### src/rtl/uart_tx_if.sv
// Valid/ready word handshake between a parallel data source and the UART transmitter.
interface uart_tx_if #(
  parameter int DATA_BITS = 8
);
  logic [DATA_BITS-1:0] tx_data;
  logic                 tx_valid;
  logic                 tx_ready;

  modport master (output tx_data, output tx_valid, input tx_ready);
  modport slave  (input tx_data, input tx_valid, output tx_ready);
endinterface

### src/rtl/uart_tx.sv
// UART transmitter: start bit, DATA_BITS data bits LSB first, optional even parity,
// STOP_BITS stop bits. Every output comes straight from a flop.
module uart_tx #(
  parameter int BAUD_DIV      = 434,
  parameter int DATA_BITS     = 8,
  parameter int ENABLE_PARITY = 1,
  parameter int STOP_BITS     = 1
) (
  input  logic     clk,
  input  logic     rst_n,
  uart_tx_if.slave bus,
  output logic     tx_o,
  output logic     busy_o
);

  typedef enum logic [2:0] {
    IDLE   = 3'd0,
    START  = 3'd1,
    DATA   = 3'd2,
    PARITY = 3'd3,
    STOP   = 3'd4
  } state_e;

  localparam int            BW        = $clog2(DATA_BITS) + 1;
  localparam logic [15:0]   BAUD_LAST = 16'(BAUD_DIV - 1);
  localparam logic [BW-1:0] LAST_BIT  = BW'(DATA_BITS - 1);
  localparam logic [BW-1:0] LAST_STOP = BW'(STOP_BITS - 1);

  state_e               state_q, state_d;
  logic [15:0]          baud_q, baud_d;
  logic [BW-1:0]        bit_q, bit_d;
  logic [DATA_BITS-1:0] shift_q, shift_d;
  logic                 parity_q, parity_d;
  logic                 tx_q, tx_d;
  logic                 ready_q, ready_d;
  logic                 busy_q, busy_d;
  logic                 boundary;

  assign boundary     = (baud_q == BAUD_LAST);
  assign bus.tx_ready = ready_q;
  assign tx_o         = tx_q;
  assign busy_o       = busy_q;

  always_ff @(posedge clk or negedge rst_n) begin
    if (!rst_n) begin
      state_q  <= IDLE;
      baud_q   <= '0;
      bit_q    <= '0;
      shift_q  <= '0;
      parity_q <= 1'b0;
      tx_q     <= 1'b1;
      ready_q  <= 1'b1;
      busy_q   <= 1'b0;
    end else begin
      state_q  <= state_d;
      baud_q   <= baud_d;
      bit_q    <= bit_d;
      shift_q  <= shift_d;
      parity_q <= parity_d;
      tx_q     <= tx_d;
      ready_q  <= ready_d;
      busy_q   <= busy_d;
    end
  end

  // tx_d is the level for the next bit, so each bit boundary loads the following bit.
  always_comb begin
    state_d  = state_q;
    baud_d   = baud_q;
    bit_d    = bit_q;
    shift_d  = shift_q;
    parity_d = parity_q;
    tx_d     = tx_q;
    ready_d  = ready_q;

    case (state_q)
      IDLE: begin
        tx_d    = 1'b1;
        ready_d = 1'b1;
        baud_d  = '0;
        bit_d   = '0;
        if (bus.tx_valid && ready_q) begin
          shift_d  = bus.tx_data;
          parity_d = ^bus.tx_data;
          tx_d     = 1'b0;
          ready_d  = 1'b0;
          state_d  = START;
        end
      end
      START: begin
        if (boundary) begin
          baud_d  = '0;
          bit_d   = '0;
          tx_d    = shift_q[0];
          shift_d = shift_q >> 1;
          state_d = DATA;
        end else begin
          baud_d = baud_q + 16'd1;
        end
      end
      DATA: begin
        if (boundary) begin
          baud_d = '0;
          if (bit_q == LAST_BIT) begin
            bit_d = '0;
            if (ENABLE_PARITY != 0) begin
              tx_d    = parity_q;
              state_d = PARITY;
            end else begin
              tx_d    = 1'b1;
              state_d = STOP;
            end
          end else begin
            bit_d   = bit_q + 1'b1;
            tx_d    = shift_q[0];
            shift_d = shift_q >> 1;
          end
        end else begin
          baud_d = baud_q + 16'd1;
        end
      end
      PARITY: begin
        if (boundary) begin
          baud_d  = '0;
          bit_d   = '0;
          tx_d    = 1'b1;
          state_d = STOP;
        end else begin
          baud_d = baud_q + 16'd1;
        end
      end
      STOP: begin
        tx_d = 1'b1;
        if (boundary) begin
          baud_d = '0;
          if (bit_q == LAST_STOP) begin
            bit_d   = '0;
            ready_d = 1'b1;
            state_d = IDLE;
          end else begin
            bit_d = bit_q + 1'b1;
          end
        end else begin
          baud_d = baud_q + 16'd1;
        end
      end
      default: begin
        state_d = IDLE;
        baud_d  = '0;
        bit_d   = '0;
        tx_d    = 1'b1;
        ready_d = 1'b1;
      end
    endcase

    busy_d = ~ready_d;
  end

endmodule

### src/flat_wrapper.sv
// flat-port wrapper written by rule: the top's interface ports become plain ports
module uart_tx_flat 
#(
  parameter int BAUD_DIV      = 434,
  parameter int DATA_BITS     = 8,
  parameter int ENABLE_PARITY = 1,
  parameter int STOP_BITS     = 1
)
  (clk, rst_n, tx_o, busy_o, bus_tx_data, bus_tx_valid, bus_tx_ready);
  uart_tx_if #(.DATA_BITS(DATA_BITS)) bus_i ();
  input  logic clk;
  input  logic rst_n;
  output logic tx_o;
  output logic busy_o;
  input wire logic [$bits(bus_i.tx_data)-1:0] bus_tx_data;
  input wire logic [$bits(bus_i.tx_valid)-1:0] bus_tx_valid;
  output wire logic [$bits(bus_i.tx_ready)-1:0] bus_tx_ready;
  assign bus_i.tx_data = bus_tx_data;
  assign bus_i.tx_valid = bus_tx_valid;
  assign bus_tx_ready = bus_i.tx_ready;
  uart_tx #(.BAUD_DIV(BAUD_DIV), .DATA_BITS(DATA_BITS), .ENABLE_PARITY(ENABLE_PARITY), .STOP_BITS(STOP_BITS)) u_core (.clk(clk), .rst_n(rst_n), .bus(bus_i), .tx_o(tx_o), .busy_o(busy_o));
endmodule
### config.mk
export PLATFORM = ihp-sg13g2
export DESIGN_NAME = uart_tx_flat
export DESIGN_NICKNAME = d
export VERILOG_FILES = /design/src/rtl/uart_tx_if.sv /design/src/rtl/uart_tx.sv /design/src/flat_wrapper.sv
export SDC_FILE = /design/constraint.sdc
export NUM_CORES = 1
export LEC_CHECK = 0
export BUFFER_PORTS_ARGS = -buffer_cell sg13g2_buf_2
export CORE_MARGIN = 20
export CORE_UTILIZATION = 52
export CTS_BUF_LIST = sg13g2_buf_8
export DETAILED_ROUTE_END_ITERATION = 8
export GPL_ROUTABILITY_DRIVEN = 0
export PLACE_DENSITY = 0.72
export REMOVE_ABC_BUFFERS = 1
export SYNTH_ARGS = -nofsm -noshare
export SYNTH_HDL_FRONTEND = slang
export SYNTH_SLANG_ARGS = --single-unit
export TNS_END_PERCENT = 5
### constraint.sdc
create_clock -name clk -period 2.6 [get_ports clk]
set_clock_uncertainty 0.05 [all_clocks]
set_input_delay 0.52 -clock clk [delete_from_list [all_inputs] [get_ports clk]]
set_output_delay 0.52 -clock clk [all_outputs]
set_load 0.02 [all_outputs]
Word level (Yosys, flattened, before mapping)

Index checks and enable logic that the tools add are counted.

ROM bits: 0
Flip-flop bits (word level): 35
Logic and storage cells: 69
Memories kept: 0
Bits in writable memories: 0
Latch bits: 0

Mux-type cells: 30
Order comparisons: 0
Shift-type cells: 0
Bitwise gates (word level): 1
$add $sub $neg: 2
Reductions and logical operators: 13
Multipliers: 0
Eq/ne operators: 15
Div/mod/pow operators: 0

Operator list:

| cell                                                   | number |
|---|---|
| 2-to-1 mux 16 bit                                      | 2 |
| 2-to-1 mux 8 bit                                       | 4 |
| one-hot mux 8 bit (3 select lines)                     | 1 |
| 2-to-1 mux 3 bit                                       | 7 |
| 2-to-1 mux 4 bit                                       | 5 |
| adder 16 x 1 -> 16 bit (second input constant)         | 1 |
| equality test 16 x 9 -> 1 bit (second input constant)  | 1 |
| inequality test 2 x 1 -> 1 bit (second input constant) | 8 |
| one-hot mux 3 bit (5 select lines)                     | 1 |
| one-hot mux 4 bit (3 select lines)                     | 1 |
| XOR reduction 8 bit                                    | 1 |
| 2-to-1 mux 1 bit                                       | 7 |
| AND reduction 7 bit                                    | 1 |
| equality test 3 x 2 -> 1 bit (second input constant)   | 2 |
| AND reduction 3 bit                                    | 2 |
| AND reduction 5 bit                                    | 1 |
| adder 4 x 1 -> 4 bit (second input constant)           | 1 |
| equality test 4 x 3 -> 1 bit (second input constant)   | 1 |
| logical NOT 4 bit                                      | 1 |
| one-hot mux 1 bit (4 select lines)                     | 1 |
| OR reduction 4 bit                                     | 1 |
| equality test 3 x 1 -> 1 bit (second input constant)   | 1 |
| equality test 3 bit (second input constant)            | 1 |
| logical NOT 3 bit                                      | 1 |
| 8 further kinds                                        | 8 |

Depth between registers and ports, before layout

Gate-level depths: netlist (run 1).

Depth after elaboration: 5
Gate-level depth with buffers: 6
Mapped depth without buffers: 5

Least setup slack after synthesis (run 1)

OpenSTA, ideal clock, no wires.

Path kind: in2reg
Start point: input port bus_tx_valid
End point: register u_core.shift_q[0]
Buffers on the path: 0
Setup slack: 1.284 ns
Arrival: 1.148 ns
Stages on the path: 5
Data required time: 2.432 ns
Path through: nor2b_1 nand2_1 nor2_1 a21oi_2 mux2_1

Longest elaborated chain between the ends: 3

RTL lines:

| item                                            | line               | text |
|---|---|---|
| from (decl)                                     | flat_wrapper.sv:16 | `input wire logic [$bits(bus_i.tx_valid)-1:0] bus_tx_valid;` |
| logical AND 1 bit                               | uart_tx.sv:82      | `if (bus.tx_valid && ready_q) begin` |
| inequality test 2 x 1 -> 1 bit (no source line) | -                  |  |
| AND reduction 5 bit (no source line)            | -                  |  |
| to (signal assigned)                            | uart_tx.sv:58      | `shift_q <= shift_d;` |
| to (decl)                                       | uart_tx.sv:32      | `logic [DATA_BITS-1:0] shift_q, shift_d;` |

No other way between the ends.
A chain may end at the register's enable or synchronous reset.

Final worst setup path (run 1)

Start point: register u_core.state_q[0]
End point: register u_core.baud_q[9]

Longest elaborated chain between the ends: 3
Elaborated cells on any way between the ends: 6
Those cells by class: eq/ne (4); mux (1); reduce/logical (1)

RTL lines:

| item                                                 | line          | text |
|---|---|---|
| from (decl)                                          | uart_tx.sv:29 | `state_e state_q, state_d;` |
| from (signal assigned)                               | uart_tx.sv:55 | `state_q <= state_d;` |
| equality test 3 x 1 -> 1 bit (tied with other cells) | uart_tx.sv:76 | `case (state_q)` |
| OR reduction 4 bit (no source line) *                | -             |  |
| 2-to-1 mux 16 bit *                                  | -             |  |
| named net u_core.baud_d[9]                           | uart_tx.sv:30 | `logic [15:0] baud_q, baud_d;` |
| to (signal assigned)                                 | uart_tx.sv:56 | `baud_q <= baud_d;` |
| to (decl)                                            | uart_tx.sv:30 |  |

Mark *: on every way through the listed nets, which the timed path passes. The rest lies on a longest branch.

==> flow_metrics.py, run 1 <==
metrics = {
    "global_route": {
        "maximum_number_of_pins_on_one_net_before_global_route_repair": 9,
        "initial_antenna_violation_count": 0,
        "grt_pass1_vias": 1484,
        "gr-total-overflow": 0,
        "grt_util_all_layers_pct": 5.29,
        "grt_pass1_wl_mm": 8.63,
    },
    "cells_and_area": {
        "finalInstanceArea_um2": 3840,
        "antenna_cells": 0,
        "synthToLayoutAreaGrowth_pct": 11.2,
        "num-nets-final": 237,
        "drive_gt1_share_pct": 13.1,
    },
    "pwr": {
        "leakage_nw": 167,
        "total_power_mw": 1.14,
        "vdd_ir_drop_max_uv": 5390,
        "power.density_nw_per_um2": 297,
    },
    "yosys": {
        "netlist_area_pre_place_um2": 3450,
        "dominant_combinational_cell_family_by_area_after_synthesis": "simple AND/OR/NAND/NOR gates",
        "synth_cell_types": 29,
        "synth.ff_latch_count": 35,
        "compound_gate_fraction_of_synth_area_pct": 6.89,
        "synth-simple-area-share_pct": 22.1,
        "average_size_of_a_mapped_cell_um2": 17.5,
        "synthXorXnorAreaFrac_pct": 9.67,
        "post_synth_mux_area_share_pct": 8.94,
        "yosys_warnings": 1,
        "ys_seq_area_share_pct": 49.7,
        "yosys_most_used_dff": "dfrbpq_1",
        "post_synth_inst_count": 197,
    },
    "critical_path": {
        "critical-path-slowest-cell": "xnor2_1",
        "worst_ep_arrival_time_ps": 1460,
        "worstPathCellList": "buf_1 -> nor2_1 -> xnor2_1 -> buf_1 -> nor2_1",
        "criticalPathCategory": "flop to flop",
        "start_kind": "flop",
        "worst_path_largest_cell_delay_ps": 390,
        "worst_setup_path_end_kind": "flop",
        "crit_required_ps": 2600,
        "timing.critical_path.fanout_max": 8,
    },
    "clock_network": {
        "worstSkewPairLatency_ps": 170,
        "cts_htree_levels": 3,
        "number_of_setup_buffers_added_after_cts": 0,
        "tritoncts": "done",
        "quantity_of_hold_fixing_buffers_added_after_cts": 0,
        "post_cts_resize_count": 0,
        "cts_sinks": 35,
        "clock_tree.root_cell": "buf_8",
        "clk_path_buf_depth": 2,
        "cts_made_buffers": 9,
        "clk_pin_slew_ps": 30,
    },
    "sta": {
        "finalSetupViolCount": 0,
        "min_period_over_period_pct": 56.3,
        "hold_violations": 0,
        "maxSlewViolCount": 0,
        "tightestPinTransition_ps": 437,
        "rsz0062_at_grt": "false",
        "fin_ws_ps": 1140,
        "total_negative_slack_for_setup_checks_ps": 0,
        "timing.final.crit_period_ps": 1460,
        "max_fanout_violation_count": 0,
        "achievable-frequency_mhz": 683,
        "maxSlewHeadroom_pct": 82.6,
    },
    "routing": {
        "number_of_iterations_in_the_first_detailed_routing_pass": 4,
        "num_vias": 1443,
        "final_ant_viol_nets": 0,
        "drc_errors": 0,
        "drt-wirelength-per-cell_um": 22.7,
        "dr.first_iter.drc_count": 51,
        "finalWirelength_mm": 5.20,
        "via_per_inst": 6.30,
    },
    "die": {
        "placement_rows": 20,
        "tap_cells": 0,
        "die_area_um2": 14800,
        "floorplan.initialDensity_pct": 56.3,
        "die_w_um": 121,
        "placeableCoreArea_um2": 6130,
        "chipHeight_um": 121,
        "design.portCount": 14,
    },
    "placement": {
        "place.port_buffers": 13,
        "post-place-ws_ps": 1090,
        "hpwl_mm": 4.00,
        "postPlaceCellArea_um2": 3600,
    },
    "run_status": {
        "run_status": "finished clean",
    },
    "worst_hold_path": {
        "hold_path_class": "flop to flop",
    },
    "run": {
        "drv_cap": 0,
    },
}
-- sequential cells by signal (all words and copies together) (netlist names) --
register	cells
u_core.baud_q	16
u_core.shift_q	8
u_core.bit_q	4
u_core.state_q	3
u_core.bus.tx_ready	1
u_core.busy_o	1
u_core.parity_q	1
u_core.tx_o	1
-- cell type report --
class	instances	area, um^2
Timing Repair Buffer	21	176
Sequential cell	35	1710
Clock inverter	5	27.2
Clock buffer	9	212
Inverter	12	65.3
Multi-Input combinational cell	147	1640
Fill cell	307	2300
-- worst max-delay path: cells and delay by family, from the launching register on --
kind / cells / cell delay, ps
buf+inv: 2 / 400
simple gates: 2 / 310
xor+xnor: 1 / 390
flops: 1 / 190
-- metrics by stage --
step,util (%),instances,hold WS (ps)
after CTS,62.6,229,256
after detailed placement,58.7,215,248
after global placement,58.7,215,251
final,62.6,229,250
after global routing,62.6,229,271
after floorplan,-,194,229
-- synthesized netlist by cell type, types with 3 or more instances --
library cell / n / area [um^2]
a21oi_1: 9 / 81.6
and2_1: 4 / 36.3
nand3_1: 10 / 90.7
xor2_1: 12 / 174
inv_1: 12 / 65.3
dfrbpq_1: 35 / 1710
nand2_1: 19 / 138
xnor2_1: 11 / 160
mux2_1: 17 / 308
nor2_1: 23 / 167
nor2b_1: 3 / 27.2
o21ai_1: 11 / 99.8
nand4_1: 5 / 54.4
nor4_1: 4 / 43.5
-- per-layer routing --
metal | GRT usage (%) | up-vias | routed length [um]
Metal2 | 13.8 | 661 | 2920
Metal1 | - | 766 | -
Metal5 | 0 | - | 0
Metal4 | 0 | 0 | 64
Metal3 | 8.08 | 16 | 2220
-- where the power goes --
part	internal [mW]	total, mW	switching, mW
combinational	0.0111	0.0249	0.0138
sequential	0.712	0.712	0
clock	0.259	0.403	0.144
total	0.982	1.14	0.158
-- kinds of logic after synthesis --
| group | Yosys count |
|---|---|
| AO/OA/AOI/OAI | 24 |
| XOR/XNOR | 23 |
| buffers and inverters | 15 |
| flip-flops | 35 |
| multiplexers | 17 |
| AND/OR/NAND/NOR | 83 |
-- worst paths after layout --
check / cells past startpoint / slack [ps] / to / start
setup / recovery: 5 / 1140 / u_core.baud_q[9]$_DFF_PN0_ / u_core.state_q[0]$_DFFE_PN0P_
hold / removal: 2 / 250 / u_core.parity_q$_DFFE_PN0P_ / u_core.parity_q$_DFFE_PN0P_
setup reg to reg: 5 / 1140 / u_core.baud_q[9]$_DFF_PN0_ / u_core.state_q[0]$_DFFE_PN0P_
hold reg to reg: 2 / 250 / u_core.parity_q$_DFFE_PN0P_ / u_core.parity_q$_DFFE_PN0P_
max in group asynchronous: 3 / 1500 / u_core.state_q[1]$_DFFE_PN0P_ / rst_n
min in group asynchronous: 1 / 500 / u_core.shift_q[5]$_DFFE_PN0P_ / rst_n
-- cell usage in the layout (no fill, tap or decap), drive strengths merged --
cell type / n
dfrbpq: 35
buf: 30
nor2: 25
nand2: 20
inv: 17
mux2: 17
xor2: 12
xnor2: 11
o21ai: 11
nand3: 10
a21oi: 10
nor4: 6
nand4: 5
and2: 4
nor2b: 3
and4: 2
and3: 2
or4: 2
a221oi: 2
nor3: 2
nand2b: 1
or2: 1
a21o: 1
(Power assumes the default switching activity.)
==> run 2: changes to the inputs <==
==> constraint.sdc (replaced) <==
create_clock -name clk -period 1.45 [get_ports clk]
set_clock_uncertainty 0.05 [all_clocks]
set_input_delay 0.29 -clock clk [delete_from_list [all_inputs] [get_ports clk]]
set_output_delay 0.29 -clock clk [all_outputs]
set_load 0.02 [all_outputs]
==> flow_metrics.py, run 2 (same netlist as run 1, synthesis figures left out) <==
metrics = {
    "critical_path": {
        "worst_setup_path_end_kind": "flop",
        "start_kind": "flop",
        "worst_setup_slack_for_register_to_register_paths_ps": 90,
        "worst_ep_arrival_time_ps": 1350,
        "critical-path-slowest-cell": "nand3_1",
        "cpLargestDelayFamily": "simple AND/OR/NAND/NOR gates",
        "worstReg2RegEnd": "u_core.bus.tx_ready$_DFF_PN1_",
        "reg2reg_depth": 5,
        "critical_path.n_buffers_inverters": 0,
        "reg2reg_from": "u_core.baud_q[1]$_DFF_PN0_",
        "worst_path_largest_cell_delay_ps": 240,
        "crit_required_ps": 1440,
        "worstPathCellList": "nor4_2 -> nand3_1 -> nor2_1 -> and3_1 -> o21ai_1",
        "criticalPathCategory": "flop to flop",
        "worstSetupPathDepth": 5,
        "timing.critical_path.fanout_max": 5,
    },
    "clock_network": {
        "clk_path_buf_depth": 2,
        "cts_sinks": 35,
        "tritoncts": "done",
        "cts_htree_levels": 3,
        "clk_pin_slew_ps": 30,
        "worstSkewPairLatency_ps": 170,
        "clock_tree.root_cell": "buf_8",
        "cts_made_buffers": 9,
        "quantity_of_hold_fixing_buffers_added_after_cts": 0,
        "number_of_setup_buffers_added_after_cts": 0,
        "post_cts_resize_count": 0,
    },
    "sta": {
        "max_fanout_violation_count": 0,
        "finalSetupViolCount": 0,
        "hold_violations": 0,
        "fin_worst_hold_slack_ps": 259,
        "rsz0062_at_grt": "true",
        "tightestPinTransition_ps": 334,
        "timing.final.crit_period_ps": 1360,
        "min_period_over_period_pct": 93.8,
        "maxSlewViolCount": 0,
        "total_negative_slack_for_setup_checks_ps": 0,
        "maxSlewHeadroom_pct": 86.7,
        "fin_ws_ps": 89.2,
        "achievable-frequency_mhz": 735,
    },
    "global_route": {
        "gr-total-overflow": 0,
        "initial_antenna_violation_count": 0,
        "grt_pass1_wl_mm": 9.11,
        "grt_pass1_vias": 1566,
        "maximum_number_of_pins_on_one_net_before_global_route_repair": 9,
        "groute.layer.metal2.usage_pct": 14.4,
        "grt_util_metal3_pct": 8.97,
        "grt-busiest-layer": "Metal2",
        "grt_util_all_layers_pct": 5.69,
        "grt.metal4_usage_pct": 0.0656,
    },
    "cells_and_area": {
        "final_core_util_pct": 63.5,
        "drive_gt1_share_pct": 13.2,
        "antenna_cells": 0,
        "finalInstanceArea_um2": 3890,
        "num-nets-final": 243,
        "final_common_cell": "dfrbpq_1",
        "number_of_inserted_filler_cells_in_the_final_layout": 309,
        "largest_reg_flops": 16,
        "top_register": "u_core.baud_q",
        "layout_common_cells": "35 x dfrbpq_1, 23 x nor2_1, 19 x nand2_1",
        "finish.cell_count_without_fillers": 235,
        "largest_registers_ranked_by_flip_flop_count": "u_core.baud_q: 16 flops, u_core.shift_q: 8 flops, u_core.bit_q: 4 flops",
        "synthToLayoutAreaGrowth_pct": 12.8,
    },
    "routing": {
        "via_per_inst": 6.21,
        "drc_errors": 0,
        "number_of_iterations_in_the_first_detailed_routing_pass": 4,
        "drt-metal2-wl_mm": 2.92,
        "num_vias": 1459,
        "metal3RoutedLength_mm": 2.37,
        "finalWirelength_mm": 5.38,
        "final_ant_viol_nets": 0,
        "drt-wirelength-per-cell_um": 22.9,
        "dr.first_iter.drc_count": 88,
        "metal4WireLength_um": 85,
    },
    "pwr": {
        "power_frac_comb_pct": 2.2,
        "vdd_ir_drop_max_uv": 8450,
        "switching_share_pct": 14.1,
        "intPower_mw": 1.76,
        "seqPwrFrac_pct": 62.3,
        "net_load_switching_power_uw": 289,
        "power.density_nw_per_um2": 527,
        "clkPwrFrac_pct": 35.6,
        "total_power_mw": 2.05,
        "leakage_nw": 163,
    },
    "placement": {
        "placed_cells": 221,
        "post-place-ws_ps": 122,
        "postPlaceCellArea_um2": 3640,
        "hpwl_mm": 3.96,
        "place.port_buffers": 13,
    },
    "die": {
        "floorplan.initialDensity_pct": 56.3,
        "tap_cells": 0,
        "placeableCoreArea_um2": 6130,
        "design.portCount": 14,
        "chipHeight_um": 121,
        "die_area_um2": 14800,
        "die_w_um": 121,
        "placement_rows": 20,
    },
    "worst_hold_path": {
        "hold-path-endpoint": "u_core.parity_q$_DFFE_PN0P_",
        "timing.hold.worst.start": "u_core.parity_q$_DFFE_PN0P_",
        "timing.hold.worst_path_depth": 2,
        "hold_path_class": "flop to flop",
    },
    "run_status": {
        "run_status": "finished clean",
    },
    "run": {
        "drv_cap": 0,
    },
}
[run 2: changes by cell type in the layout (fill, tap and decap cells not counted)]
cell and change:
nor4_1 -1, nor4_2 +1, buf_1 +6
[run 2: area by class of cell]
class | count | area (um^2) | share of cell area (%)
clock buffers | 9 | 212 | 5.45
clock inverters | 5 | 27.2 | 0.699
inverters | 12 | 65.3 | 1.68
multi-input cells | 147 | 1650 | 42.5
flip-flops and latches | 35 | 1710 | 44.1
repair buffers | 27 | 220 | 5.64
[run 2: worst max path at each step]
stage                               start  slack [ps]                             to
6_report       u_core.baud_q[1]$_DFF_PN0_          90  u_core.bus.tx_ready$_DFF_PN1_
5_1_grt        u_core.baud_q[1]$_DFF_PN0_         -10        u_core.busy_o$_DFF_PN0_
4_1_cts        u_core.baud_q[9]$_DFF_PN0_         100  u_core.bus.tx_ready$_DFF_PN1_
3_5_place_dp   u_core.baud_q[1]$_DFF_PN0_         120  u_core.shift_q[4]$_DFFE_PN0P_
3_3_place_gp   u_core.baud_q[9]$_DFF_PN0_         160  u_core.bus.tx_ready$_DFF_PN1_
2_1_floorplan  u_core.baud_q[1]$_DFF_PN0_         210    u_core.baud_q[12]$_DFF_PN0_
[run 2: power by group through the flow]
stage | clock [mW] | sequential, mW | combinational (mW)
2_1_floorplan | 0 | 1.29 | 0.0167
3_3_place_gp | 0 | 1.29 | 0.0437
3_5_place_dp | 0 | 1.29 | 0.0448
4_1_cts | 0.749 | 1.28 | 0.0447
5_1_grt | 0.791 | 1.28 | 0.0479
6_report | 0.729 | 1.28 | 0.0447
[run 2: worst register-to-register path: stages (launching register included)]
cell,delay [ps]
dfrbpq_1,220
nor4_2,200
nand3_1,240
nor2_1,240
and3_1,200
o21ai_1,80
[run 2: metal layers]
| metal | up-vias | share of wire (%) |
|---|---|---|
| Metal2 | 652 | 54 |
| Metal3 | 23 | 44 |
| Metal1 | 784 | - |
| Metal4 | 0 | 1.6 |
| Metal5 | - | 0 |
==> run 3: changes to the inputs <==
--- a/config.mk
+++ b/config.mk
@@ -6,13 +6,12 @@
 export NUM_CORES = 1
 export LEC_CHECK = 0
 export BUFFER_PORTS_ARGS = -buffer_cell sg13g2_buf_2
-export CORE_MARGIN = 20
+export CORE_MARGIN = 25
 export CORE_UTILIZATION = 52
 export CTS_BUF_LIST = sg13g2_buf_8
 export DETAILED_ROUTE_END_ITERATION = 8
 export GPL_ROUTABILITY_DRIVEN = 0
 export PLACE_DENSITY = 0.72
-export REMOVE_ABC_BUFFERS = 1
 export SYNTH_ARGS = -nofsm -noshare
 export SYNTH_HDL_FRONTEND = slang
 export SYNTH_SLANG_ARGS = --single-unit
==> flow_metrics.py, run 3 (same netlist as run 1, synthesis figures left out) <==
metrics = {
    "critical_path": {
        "worst_ep_arrival_time_ps": 1350,
        "criticalPathCategory": "flop to flop",
        "critical_path.n_buffers_inverters": 0,
        "worstPathCellList": "nor2b_1 -> nand3_1 -> nor2_1 -> and3_1 -> o21ai_1",
        "worst_setup_path_end_kind": "flop",
        "start_kind": "flop",
        "timing.critical_path.fanout_max": 6,
        "worst_path_largest_cell_delay_ps": 250,
        "crit_required_ps": 1440,
        "cpLargestDelayFamily": "simple AND/OR/NAND/NOR gates",
        "critical-path-slowest-cell": "nor2_1",
    },
    "global_route": {
        "gr-total-overflow": 0,
        "groute.layer.metal2.usage_pct": 12.3,
        "grt_util_metal3_pct": 7.39,
        "grt_pass1_wl_mm": 9.17,
        "initial_antenna_violation_count": 0,
        "grt_util_all_layers_pct": 4.78,
        "grt-busiest-layer": "Metal2",
        "grt.metal4_usage_pct": 0,
        "maximum_number_of_pins_on_one_net_before_global_route_repair": 9,
        "grt_pass1_vias": 1491,
    },
    "clock_network": {
        "clk_path_buf_depth": 2,
        "cts_made_buffers": 9,
        "worstSkewPairLatency_ps": 170,
        "cts_htree_levels": 3,
        "clock_tree.root_cell": "buf_8",
        "cts_sinks": 35,
        "tritoncts": "done",
        "clk_pin_slew_ps": 30,
    },
    "cells_and_area": {
        "synthToLayoutAreaGrowth_pct": 13.4,
        "top_register": "u_core.baud_q",
        "layout_common_cells": "35 x dfrbpq_1, 23 x nor2_1, 19 x nand2_1",
        "final_common_cell": "dfrbpq_1",
        "finish.cell_count_without_fillers": 238,
        "drive_gt1_share_pct": 13.0,
        "largest_reg_flops": 16,
        "finalInstanceArea_um2": 3910,
        "largest_registers_ranked_by_flip_flop_count": "u_core.baud_q: 16 flops, u_core.shift_q: 8 flops, u_core.bit_q: 4 flops",
        "num-nets-final": 246,
        "antenna_cells": 0,
    },
    "pwr": {
        "intPower_mw": 1.76,
        "power.density_nw_per_um2": 524,
        "leakage_nw": 176,
        "seqPwrFrac_pct": 62.2,
        "net_load_switching_power_uw": 289,
        "vdd_ir_drop_max_uv": 3770,
        "clkPwrFrac_pct": 35.6,
        "switching_share_pct": 14.1,
        "power_frac_comb_pct": 2.2,
    },
    "routing": {
        "dr.first_iter.drc_count": 72,
        "via_per_inst": 6.21,
        "num_vias": 1477,
        "final_ant_viol_nets": 0,
        "drc_errors": 0,
        "drt-wirelength-per-cell_um": 23.3,
        "number_of_iterations_in_the_first_detailed_routing_pass": 4,
        "finalWirelength_mm": 5.56,
    },
    "sta": {
        "maxSlewViolCount": 0,
        "timing.final.crit_period_ps": 1360,
        "tightestPinTransition_ps": 335,
        "total_negative_slack_for_setup_checks_ps": 0,
        "hold_violations": 0,
        "min_period_over_period_pct": 93.6,
        "maxSlewHeadroom_pct": 86.7,
        "max_fanout_violation_count": 0,
        "fin_ws_ps": 93.2,
        "finalSetupViolCount": 0,
        "achievable-frequency_mhz": 737,
    },
    "placement": {
        "placed_cells": 224,
        "post-place-ws_ps": 121,
        "postPlaceCellArea_um2": 3660,
        "place.port_buffers": 13,
        "hpwl_mm": 4.24,
    },
    "die": {
        "floorplan.initialDensity_pct": 53.9,
        "tap_cells": 0,
        "placement_rows": 21,
        "chipHeight_um": 131,
        "placeableCoreArea_um2": 6400,
        "die_area_um2": 17300,
        "die_w_um": 131,
        "design.portCount": 14,
    },
    "run": {
        "drv_cap": 0,
    },
    "yosys": {
        "synth_fp_nets": 208,
    },
    "worst_hold_path": {
        "hold_path_class": "flop to flop",
    },
    "run_status": {
        "run_status": "finished clean",
    },
}
## run 3: worst register-to-register path: stages (launching register included)
cell and delay [ps]:
dfrbpq_1 240, nor2b_1 180, nand3_1 220, nor2_1 250
and3_1 200, o21ai_1 80
## run 3: metrics by stage
| stage | power [mW] | hold WS, ps | utilization (%) |
|---|---|---|---|
| final | 2.05 | 255 | 61.1 |
| after global routing | 2.11 | 263 | 61.1 |
| after CTS | 2.07 | 262 | 61.0 |
| after detailed placement | 1.33 | 254 | 57.2 |
| after global placement | 1.33 | 247 | 57.2 |
| after floorplan | 1.30 | 229 | - |
## run 3: timing repair
item	in CTS	in global routing
resized for setup	0	1
setup endpoints to repair	0	5
hold buffers	0	0
setup buffers	0	0
## run 3: layout make-up
cell class	instances	area [um^2]
sequential	35	1710
multi-input combinational	147	1650
inverter	12	65.3
clock inverter	5	27.2
fill	338	2490
timing repair buffer	30	241
clock buffer	9	212
## run 3: power groups by stage
stage	Combinational, mW	Sequential, mW	Clock (mW)
6_report	0.0449	1.28	0.729
5_1_grt	0.0499	1.28	0.786
4_1_cts	0.0460	1.28	0.745
3_5_place_dp	0.0459	1.29	0
3_3_place_gp	0.0441	1.29	0
2_1_floorplan	0.0167	1.29	0
## run 3: worst paths after layout
path | startpoint | to | slack, ps | cells past startpoint
max | u_core.baud_q[0]$_DFF_PN0_ | u_core.state_q[2]$_DFFE_PN0P_ | 90 | 5
min | u_core.tx_o$_DFFE_PN1P_ | u_core.tx_o$_DFFE_PN1P_ | 250 | 2
max reg2reg | u_core.baud_q[0]$_DFF_PN0_ | u_core.state_q[2]$_DFFE_PN0P_ | 90 | 5
min reg2reg | u_core.tx_o$_DFFE_PN1P_ | u_core.tx_o$_DFFE_PN1P_ | 250 | 2
max in group asynchronous | rst_n | u_core.shift_q[1]$_DFFE_PN0P_ | 750 | 2
min in group asynchronous | rst_n | u_core.shift_q[5]$_DFFE_PN0P_ | 320 | 1
## run 3: metal layers
metal	vias to the layer above	wire length (um)	part of all wire, %
Metal3	37	2230	40
Metal1	785	-	-
Metal5	-	0	0
Metal4	0	175	3.1
Metal2	655	3160	57
